<file path="src/rtl/array_pingpong_buffer_pkg.sv">
// rtl/array_pingpong_buffer_pkg.sv - shared types and constants for the ping-pong array buffer
package array_pingpong_buffer_pkg;

   localparam int ARRAY_N = 3;
   localparam int ARRAY_W = 2;

   typedef logic [ARRAY_W-1:0] elem_t;
   typedef elem_t [ARRAY_N-1:0] array_t;
   typedef logic bank_sel_t;

   function automatic bank_sel_t next_bank(input bank_sel_t b);
      return ~b;
   endfunction

endpackage

</file>
<file path="src/rtl/array_bank_reg.sv">
// rtl/array_bank_reg.sv - one N x W register bank with write enable and synchronous reset
module array_bank_reg
   import array_pingpong_buffer_pkg::*;
#(
   parameter int N = ARRAY_N,
   parameter int W = ARRAY_W
) (
   input  logic                CLK,
   input  logic                RESET,
   input  logic                we,
   input  logic [N-1:0][W-1:0] d,
   output logic [N-1:0][W-1:0] q
);

   always_ff @(posedge CLK) begin
      if (RESET) begin
         q <= '0;
      end else if (we) begin
         q <= d;
      end
   end

endmodule

</file>
<file path="src/rtl/array_pingpong_buffer.sv">
// rtl/array_pingpong_buffer.sv - two-bank ping-pong buffer feeding a 2:1 array mux
// Optional stall counter port is enabled by defining ARRAY_PINGPONG_STALL_COUNT_EN.
module array_pingpong_buffer
   import array_pingpong_buffer_pkg::*;
#(
   parameter int N = ARRAY_N,
   parameter int W = ARRAY_W
) (
   input  logic                CLK,
   input  logic                RESET,
   input  logic                in_valid,
   output logic                in_ready,
   input  logic [N-1:0][W-1:0] in_data,
   output logic [N-1:0][W-1:0] bank0,
   output logic [N-1:0][W-1:0] bank1,
   output logic                sel,
   output logic                out_valid,
   input  logic                out_ready
`ifdef ARRAY_PINGPONG_STALL_COUNT_EN
   ,
   output logic [15:0]         stall_count
`endif
);

   logic [1:0] full;
   bank_sel_t  wbank;
   bank_sel_t  rbank;
   logic       wr_fire;
   logic       rd_fire;
   logic       we0;
   logic       we1;

   // Handshake outputs come only from registered state, so in_ready never
   // depends combinationally on out_ready.
   assign in_ready  = ~full[wbank];
   assign out_valid = full[rbank];
   assign sel       = rbank;

   assign wr_fire = in_valid & in_ready;
   assign rd_fire = out_valid & out_ready;
   assign we0     = wr_fire & (wbank == 1'b0);
   assign we1     = wr_fire & (wbank == 1'b1);

   // A simultaneous write and read always hit different banks, so the two
   // bit updates of full never collide.
   always_ff @(posedge CLK) begin
      if (RESET) begin
         full  <= 2'b00;
         wbank <= 1'b0;
         rbank <= 1'b0;
      end else begin
         if (wr_fire) begin
            full[wbank] <= 1'b1;
            wbank       <= next_bank(wbank);
         end
         if (rd_fire) begin
            full[rbank] <= 1'b0;
            rbank       <= next_bank(rbank);
         end
      end
   end

   array_bank_reg #(
      .N(N),
      .W(W)
   ) u_bank0 (
      .CLK  (CLK),
      .RESET(RESET),
      .we   (we0),
      .d    (in_data),
      .q    (bank0)
   );

   array_bank_reg #(
      .N(N),
      .W(W)
   ) u_bank1 (
      .CLK  (CLK),
      .RESET(RESET),
      .we   (we1),
      .d    (in_data),
      .q    (bank1)
   );

`ifdef ARRAY_PINGPONG_STALL_COUNT_EN
   always_ff @(posedge CLK) begin
      if (RESET) begin
         stall_count <= 16'h0000;
      end else if (in_valid && !in_ready && (stall_count != 16'hFFFF)) begin
         stall_count <= stall_count + 16'h0001;
      end
   end
`endif

endmodule
</file>
<file path="config.mk">
export PLATFORM = asap7
export DESIGN_NAME = array_pingpong_buffer
export DESIGN_NICKNAME = d
export VERILOG_FILES = /design/src/rtl/array_pingpong_buffer_pkg.sv /design/src/rtl/array_bank_reg.sv /design/src/rtl/array_pingpong_buffer.sv
export SDC_FILE = /design/constraint.sdc
export NUM_CORES = 1
export LEC_CHECK = 0
export BUFFER_PORTS_ARGS = -buffer_cell BUFx2_ASAP7_75t_R
export CAP_MARGIN = 0
export CORE_MARGIN = 1
export CORE_UTILIZATION = 46
export CORNER = WC
export DETAILED_ROUTE_END_ITERATION = 10
export PLACE_DENSITY = 0.81
export SETUP_SLACK_MARGIN = 2.0
export SKIP_LAST_GASP = 1
export SYNTH_ARGS = -nofsm -noshare
export SYNTH_HDL_FRONTEND = slang
export SYNTH_SLANG_ARGS = --single-unit
</file>
<file path="constraint.sdc">
# times in ps, capacitances in fF
create_clock -name CLK -period 260 [get_ports CLK]
set_input_delay 26 -clock CLK [delete_from_list [all_inputs] [get_ports CLK]]
set_output_delay 26 -clock CLK [all_outputs]
set_load 2 [all_outputs]
</file>
==> results_dict.tcl, run 1 <==
set metrics [dict create \
    routedWlPerCell_um 1.331 \
    dieArea_um2 47.94 \
    routed_wl_um 197 \
    grt_usage_pct 5.225 \
    cts.clk_slew.worst_paths_ps 42 \
    relSlewSlack_pct 62.84 \
    final_common_cell "BUFx2" \
    synth_nets 99 \
    grt_pass1_wl_um 323 \
    core_um2 22.31 \
    drive_gt1_share_pct 51.75 \
    crit_fanout 4 \
    wl_m4_um 15 \
    cts_tree "done" \
    route.layer.m2.wl_um 81 \
    cts_max_path_buffers 2 \
    ys_seq_elements 16 \
    async_reset_ff_share_pct 0 \
    place.gp.congestion 0.5120 \
    criticalPathCategory "reg2out" \
    syn_area_per_cell_um2 0.1253 \
    synth_flop_cell "DFFHQNx1" \
    fin_util_pct 62.48 \
    period_minus_slack_ps 307.3 \
    critPathCaptureType "output pin" \
    io_buffers 24 \
    slew_violations 0 \
    diodes 0 \
    wl_m3_um 91 \
    yosys_warnings 1 \
    setup-violations-final 15 \
    finalNetCount 126 \
    vias 791 \
    viasPerCell 5.345 \
    dpl_worst_slack_ps -8.968 \
    post-route-period-util_pct 118.2 \
    hpwlAfterDp_um 136.9 \
    hold_class "in2reg" \
    ys_types 17 \
    detail_route.first_pass.iterations 3 \
    route.detailed.drc 0 \
    fp.dieH_um 6.924 \
    violations "negative setup slack" \
    io-pin-count 25 \
    grt_pass1_vias 785 \
    ys_seq_area_share_pct 41.83 \
    ant_nets 0 \
    cts_made_buffers 3 \
    clk_latency_ps 63 \
    startpoint_type "flip-flop" \
    leakagePower_nw 173.3 \
    fin_ws_ps -47.34 \
    grt.overflow.total 0 \
    timing.setup.tns_ps -442.3 \
    grt_max_degree 15 \
    timing.max_cap.violations 0 \
    start_util_pct 50.00 \
    fmaxAchievable_ghz 3.254 \
    drt-initial-drc-count 12 \
    worst_slew_pin_slew_ps 118.9 \
    cts_root_buf "BUFx2" \
    required_ps 234 \
    finalHoldViolCount 0 \
    final_cell_mix "BUFx2, INVx1, DFFHQNx1" \
    power_density_nw_per_um2 9410 \
    cts_sinks 16 \
    cts_max_level 1 \
    status "finished, violations left" \
    synth_area_um2 11.15 \
    synthCells 89 \
    rsz0062_at_grt "yes" \
    arrival_ps 281 \
    ir_drop_v 0.003866 \
    row_count 17 \
    syn_to_final_growth_pct 24.96 \
    power_uw 131.2 \
    dieWidth_um 6.924 \
    finClkSkew_ps 5.537 \
]
==> path summary, 6_finish.rpt <==
kind	end	cells past startpoint	slack, ps	startpoint
hold / removal	wbank	3	1	RESET
hold reg to reg	u_bank0.q[5]	2	124	u_bank0.q[5]
setup / recovery	in_ready	4	-47	wbank
setup reg to reg	u_bank1.q[3]	6	-40	wbank
==> registers in the layout, indices dropped and copies added (netlist names) <==
signal / count
wbank: 1
u_bank0.q: 6
full: 2
sel: 1
u_bank1.q: 6
==> metrics by stage <==
step / hold slack, ps / cell area [µm²] / cells
after floorplan: 17.32 / 11.34 / 89
after global placement: 50.34 / 12.60 / 134
after detailed placement: 51.32 / 12.60 / 134
after CTS: 1.944 / 13.57 / 145
after global routing: 1.616 / 13.94 / 148
final: 1.055 / 13.94 / 148
==> cell families after synthesis <==
family | Yosys count | synth area share, %
AO/OA/AOI/OAI | 25 | 23.27
AND/OR/NAND/NOR | 16 | 14.90
buffers and inverters | 32 | 20.00
flip-flops | 16 | 41.83
==> report_power, final <==
part           total, mW  internal (mW)  switching [mW]
Sequential        0.0669         0.0638         0.00303
Clock             0.0260        0.00932          0.0167
Combinational     0.0382         0.0210          0.0171
Total              0.131         0.0941          0.0369
==> cell usage after synthesis, drive strengths merged, types with 2 or more instances <==
cell type  number  area, µm²
AND2            2     0.2333
AND3            2     0.1750
AO21           10     0.8748
BUF            14      1.429
DFFHQN         16      4.666
INV            18     0.8019
NAND2           8     0.6998
OA21            2     0.2041
OA211          12      1.400
OR3             2     0.1750
==> area by class of cell <==
class,instances,area (µm²)
Fill cell,138,8.369
Clock buffer,3,0.2187
Tap cell,34,0.9914
Inverter,18,0.8456
Timing Repair Buffer,36,2.901
Multi-Input combinational cell,41,4.316
Sequential cell,16,4.666
==> metal layers <==
metal	vias to the layer above	GRT usage [%]	share of wire, %
M7	-	0	0
M6	0	0	0
M5	0	2.364	4.6
M4	15	2.659	7.6
M3	34	9.948	46
M2	416	10.69	41
M1	326	-	-
==> worst max-delay path: stages (launching register included) <==
cell,delay (ps)
DFFHQNx1,103
BUFx6f,40
INVx4,11
AO21x1,32
BUFx3,31
==> what timing repair did <==
item                       in CTS  in global routing
pin swaps                       1                  2
gates resized for setup         4                  7
setup endpoints to repair      16                 18
hold buffers                    3                  0
hold endpoints to repair        2                  0
setup buffers                   5                  3
No activity file was read; power rests on OpenSTA's default activity.
==> inputs of run 2 (changes only) <==
--- a/config.mk
+++ b/config.mk
@@ -5,9 +5,8 @@
 export SDC_FILE = /design/constraint.sdc
 export NUM_CORES = 1
 export LEC_CHECK = 0
-export BUFFER_PORTS_ARGS = -buffer_cell BUFx2_ASAP7_75t_R
+export BUFFER_PORTS_ARGS = -buffer_cell BUFx4_ASAP7_75t_R
 export CAP_MARGIN = 0
-export CORE_MARGIN = 1
 export CORE_UTILIZATION = 46
 export CORNER = WC
 export DETAILED_ROUTE_END_ITERATION = 10
==> run 2 against run 1 <==
Net effect:
- the run still ends with negative setup slack unresolved
- first-iteration DRC count shrank 17%
- core utilization up 3.1 points
- worst setup slack got worse by 0.11 ps
- combinational power increased by 8.6%
- via count grew 2.1%
- largest cell class unchanged
- sequential share of layout area down 1.6 points
- highest routed layer unchanged
==> results_dict.tcl, run 2 (same netlist as run 1, synthesis figures left out) <==
set metrics [dict create \
    grt.overflow.total 0 \
    wl_m4_um 16 \
    routed_wl_um 199 \
    cts_max_level 1 \
    post-route-period-util_pct 118.3 \
    seqPwrFrac_pct 49.8 \
    timing.setup.tns_ps -253.7 \
    detail_route.first_pass.iterations 2 \
    path_cells "AND2x2 -> AO21x1 -> BUFx4f" \
    dp.cells 133 \
    fp.dieH_um 6.924 \
    hp-start "out_ready" \
    wl_m3_um 93 \
    finClkSkew_ps 5.305 \
    start_util_pct 50.00 \
    netSwitchingPower_uw 37.52 \
    route.detailed.drc 0 \
    grt_pass1_wl_um 328 \
    routedWlPerCell_um 1.354 \
    cts_root_buf "BUFx2" \
    relSlewSlack_pct 62.74 \
    critPathBufInv 1 \
    r2r_cells 4 \
    hpwlAfterDp_um 132.4 \
    startpoint_type "flip-flop" \
    cts.clk_slew.worst_paths_ps 42 \
    final_common_cell "BUFx4" \
    drt-initial-drc-count 10 \
    rr_startpoint "full[0]" \
    drive_gt1_share_pct 51.33 \
    violations "negative setup slack" \
    timing.max_cap.violations 0 \
    route.layer.m2.wl_um 79 \
    finalNetCount 125 \
    finalHoldViolCount 0 \
    cp_num_cells 3 \
    ant_nets 0 \
    place.gp.congestion 0.5066 \
    max_stage_delay_ps 105 \
    cts_max_path_buffers 2 \
    min_to "sel" \
    r2r_slack_ps -27 \
    min_path_cells 3 \
    dpl_worst_slack_ps -10.34 \
    hold_class "in2reg" \
    slowest_stage "DFFHQNx1" \
    fill_cells 116 \
    p_int_uw 96.67 \
    dieArea_um2 47.94 \
    period_minus_slack_ps 307.5 \
    required_ps 234 \
    slew_violations 0 \
    clk_latency_ps 64 \
    worst_slew_pin_slew_ps 119.2 \
    rsz0062_at_grt "yes" \
    setup.worst_path.start "full[0]" \
    combPwrFrac_pct 30.9 \
    grt_max_degree 15 \
    leakagePower_nw 195.4 \
    status "finished, violations left" \
    cp_top_family "flip-flops" \
    vias 808 \
    p_sw_share_pct 27.92 \
    row_count 17 \
    io_buffers 24 \
    crit_fanout 4 \
    power_density_nw_per_um2 9180 \
    fmaxAchievable_ghz 3.253 \
    grt_pass1_vias 791 \
    cts_tree "done" \
    criticalPathCategory "reg2out" \
    arrival_ps 281 \
    fin_ws_ps -47.45 \
    p_clk_share_pct 19.3 \
    cts_made_buffers 3 \
    cts_sinks 16 \
    dieWidth_um 6.924 \
    setup-violations-final 15 \
    viasPerCell 5.497 \
    highest_layer "M5" \
    syn_to_final_growth_pct 31.24 \
    ir_drop_v 0.003582 \
    final_cell_mix "BUFx4, INVx1, DFFHQNx1" \
    top_regs "u_bank0.q: 6 flops, u_bank1.q: 6 flops, full: 2 flops" \
    finalNonFillerCells 147 \
    reg2reg_to "u_bank0.q[5]" \
    core_um2 22.31 \
    io-pin-count 25 \
    critPathCaptureType "output pin" \
    diodes 0 \
    grt_usage_pct 5.420 \
]
run 2: per-layer routing:
layer / up-vias / track usage [%]
M3: 39 / 9.948
M2: 430 / 11.15
M7: - / 0
M4: 14 / 2.573
M5: 0 / 3.065
M6: 0 / 0
M1: 325 / -
run 2: worst register-to-register path: cells and delay by family (launching register included):
kind                   cells  stage delay, ps
buffers and inverters      1              58
AOI/OAI and AO/OA          1              55
and+or+nand+nor            2              66
DFF                        1             105
run 2: worst max path at each step:
stage / slack (ps) / endpoint
2_1_floorplan: -34 / u_bank0.q[1]
3_3_place_gp: -6 / u_bank0.q[0]
6_report: -47 / in_ready
4_1_cts: -44 / in_ready
3_5_place_dp: -10 / u_bank0.q[0]
5_1_grt: -58 / in_ready
run 2: power groups by stage:
stage	Combinational [mW]	Clock, mW	Sequential, mW
finish	0.0415	0.0259	0.0669
global route	0.0434	0.0283	0.0672
CTS	0.0399	0.0263	0.0669
detailed placement	0.0350	0	0.0701
global placement	0.0349	0	0.0700
floorplan	0.0296	0	0.0697
run 2: final cells by class:
| cell class | instances | area, µm² | share of cell area [%] |
|---|---|---|---|
| Inverter | 18 | 0.8165 | 5.578 |
| Sequential cell | 16 | 4.666 | 31.87 |
| Tap cell | 34 | 0.9914 | 6.773 |
| Clock buffer | 3 | 0.2187 | 1.494 |
| Timing Repair Buffer | 34 | 3.339 | 22.81 |
| Multi-Input combinational cell | 42 | 4.607 | 31.47 |
run 2: what timing repair did:
action / CTS / global route
resized for setup: 3 / 5
endpoints found under the hold margin: 2 / 1
pin swaps: 2 / 7
endpoints found under the setup margin: 16 / 19
hold buffers: 1 / 1
gates cloned: 1 / 0
setup buffers: 7 / 1
run 2: per-stage QoR:
step                      area (µm²)  power [mW]  util [%]  hold WS (ps)
after floorplan                11.34     0.09930         -         17.32
after global placement         13.22      0.1048     59.28         54.56
after detailed placement       13.22      0.1051     59.28         54.41
after CTS                      14.36      0.1332     64.38        0.4565
after global routing           14.64      0.1390     65.62         3.205
final                          14.64      0.1344     65.62         5.573
==> inputs of run 3 (changes only) <==
--- a/config.mk
+++ b/config.mk
@@ -5,14 +5,17 @@
 export SDC_FILE = /design/constraint.sdc
 export NUM_CORES = 1
 export LEC_CHECK = 0
-export BUFFER_PORTS_ARGS = -buffer_cell BUFx4_ASAP7_75t_R
 export CAP_MARGIN = 0
-export CORE_UTILIZATION = 46
+export CORE_UTILIZATION = 54
 export CORNER = WC
 export DETAILED_ROUTE_END_ITERATION = 10
-export PLACE_DENSITY = 0.81
+export DONT_BUFFER_PORTS = 1
+export PLACE_DENSITY = 0.8
+export REMOVE_ABC_BUFFERS = 1
 export SETUP_SLACK_MARGIN = 2.0
 export SKIP_LAST_GASP = 1
 export SYNTH_ARGS = -nofsm -noshare
 export SYNTH_HDL_FRONTEND = slang
+export SYNTH_HIERARCHICAL = 1
+export SYNTH_MINIMUM_KEEP_SIZE = 0
 export SYNTH_SLANG_ARGS = --single-unit
==> run 3 against run 2 <==
Net effect:
- the run still ends with negative setup slack unresolved
- count of clock-buffer cells in the layout is the same
- non-clock buffer count shrank 4
- core utilization grew 12 points
- critical path depth is the same
- die area shrank 11%
- sequential power shrank 3.9%
- maximum frequency grew 6.3%
- clock skew grew 0.10 ps
- final area grew 3.1%
- routed wire length grew 12%
- combinational power shrank 14%
- critical endpoint unchanged
- largest cell class is now multi-input gates
==> results_dict.tcl, run 3 <==
set metrics [dict create \
    cts_max_path_buffers 2 \
    io_buffers 0 \
    detail_route.first_pass.iterations 2 \
    cts_root_buf "BUFx2" \
    vias 797 \
    fin_ws_ps -29.33 \
    fin_area_um2 15.09 \
    grt_max_degree 15 \
    slew_violations 0 \
    critPathCaptureType "output pin" \
    drive_gt1_share_pct 50.00 \
    viasPerCell 5.243 \
    cts_sinks 16 \
    crit_fanout 4 \
    place_area_um2 12.16 \
    r2r_cells 5 \
    synth_common_cells "DFFHQNx1, INVx1, AOI21x1, NAND2x1, OR2x2" \
    async_reset_ff_share_pct 0 \
    drt-initial-drc-count 21 \
    startpoint_type "flip-flop" \
    synth_top_area_share_pct 41.88 \
    route.detailed.drc 0 \
    status "finished, violations left" \
    fp.dieH_um 6.541 \
    timing.setup.tns_ps -168.0 \
    cp_num_cells 3 \
    start_util_pct 57.53 \
    clk_latency_ps 63 \
    min_path_cells 2 \
    synthCells 90 \
    finalHoldViolCount 0 \
    wl_m4_um 21 \
    violations "negative setup slack" \
    route.layer.m2.wl_um 77 \
    arrival_ps 263 \
    routed_wl_um 223 \
    yosys-top-cells-area "DFFHQNx1, AOI21x1, NAND2x1, OR2x2, INVx1" \
    power_uw 125.7 \
    grt_pass1_vias 836 \
    syn_area_per_cell_um2 0.1238 \
    hold_class "in2reg" \
    cts.clk_slew.worst_paths_ps 41 \
    grt_pass1_wl_um 359 \
    core_um2 19.36 \
    critPathBufInv 2 \
    ys_seq_area_share_pct 41.88 \
    grt.overflow.total 0 \
    place.gp.congestion 0.4845 \
    ys_seq_elements 16 \
    relSlewSlack_pct 59.05 \
    criticalPathCategory "reg2out" \
    hpwlAfterDp_um 141.4 \
    row_count 16 \
    final_common_cell "BUFx2" \
    path_cells "INVx2 -> BUFx3 -> AO21x1" \
    ys_types 18 \
    synth_area_um2 11.14 \
    finClkSkew_ps 5.406 \
    grt_usage_pct 6.800 \
    synth_flop_cell "DFFHQNx1" \
    yosys.area.top_type "DFFHQNx1" \
    rsz0062_at_grt "yes" \
    cts_max_level 1 \
    max_stage_delay_ps 103 \
    dieWidth_um 6.541 \
    fmaxAchievable_ghz 3.456 \
    power_density_nw_per_um2 8330 \
    timing.max_cap.violations 0 \
    final_cell_mix "BUFx2, DFFHQNx1, INVx1" \
    ir_drop_v 0.004240 \
    fill_cells 79 \
    post-route-period-util_pct 111.3 \
    finalNetCount 132 \
    leakagePower_nw 196.6 \
    cts_tree "done" \
    ant_nets 0 \
    yosys_warnings 34 \
    slowest_stage "DFFHQNx1" \
    cts_made_buffers 3 \
    cp_top_family "flip-flops" \
    period_minus_slack_ps 289.3 \
    required_ps 234 \
    top_regs "u_bank0/q: 6 flops, u_bank1/q: 6 flops, full: 2 flops" \
    worst_slew_pin_slew_ps 131.0 \
    io-pin-count 25 \
    routedWlPerCell_um 1.467 \
    setup-violations-final 13 \
    dieArea_um2 42.78 \
    dpl_worst_slack_ps -0.2997 \
    syn_to_final_growth_pct 35.47 \
    holdWs_ps 12.45 \
    diodes 0 \
    wl_m3_um 113 \
]
run 3: cell types whose count changed in the layout (fill, tap and decap cells not counted), moves of 3 or more:
cell / previous run / this run
NAND2x2: 1 / 4
OA211x2: 12 / 0
BUFx6f: 2 / 5
BUFx4: 22 / 0
BUFx2: 10 / 22
AOI21x1: 1 / 13
BUFx3: 2 / 6
OR2x2: 0 / 10
AO21x1: 10 / 3
run 3: metrics by stage:
stage / instances / util (%)
2_1_floorplan: 86 / -
3_3_place_gp: 124 / 62.80
3_5_place_dp: 124 / 62.80
4_1_cts: 151 / 74.92
5_1_grt: 152 / 77.94
6_report: 152 / 77.94
run 3: final timing paths:
check | from | to | slack, ps
max | wbank | in_ready | -29
min | in_valid | wbank | 12
max reg2reg | wbank | u_bank0/q[2] | -20
min reg2reg | u_bank0/q[0] | u_bank0/q[0] | 98
run 3: layout make-up:
cell class              count  area [µm²]  area share [%]
flip-flops and latches     16       4.666           30.92
clock buffers               3      0.2187           1.449
repair buffers             30       2.639           17.49
multi-input cells          53       5.759           38.16
inverters                  18      0.8748           5.797
well taps                  32      0.9331           6.184
run 3: power by group:
group | internal, mW | switching [mW] | total, mW
Sequential | 0.0620 | 0.00220 | 0.0643
Combinational | 0.0184 | 0.0172 | 0.0357
Clock | 0.00931 | 0.0164 | 0.0257
run 3: cell families (layout without fill, tap and decap cells):
family / after synthesis / count (layout) / synth area share [%]
AOI/OAI and AO/OA: 20 / 20 / 19.76
DFF: 16 / 16 / 41.88
buffers and inverters: 22 / 51 / 11.52
and+or+nand+nor: 32 / 33 / 26.83
run 3: repair_timing:
action,4_1_cts,5_1_grt
hold endpoints to repair,16,1
endpoints found under the setup margin,10,17
pin swaps,4,13
gates cloned,1,0
hold buffers,15,1
setup buffers,8,0
resized for setup,12,12
run 3: layer usage:
layer  global-route usage, %  share of wire, %  vias to the layer above
M1                         -                 -                      336
M2                     12.81                35                      403
M3                     13.73                51                       43
M4                     3.400               9.4                       15
M5                     3.279               4.9                        0
M6                         0                 0                        0
M7                         0                 0                        -
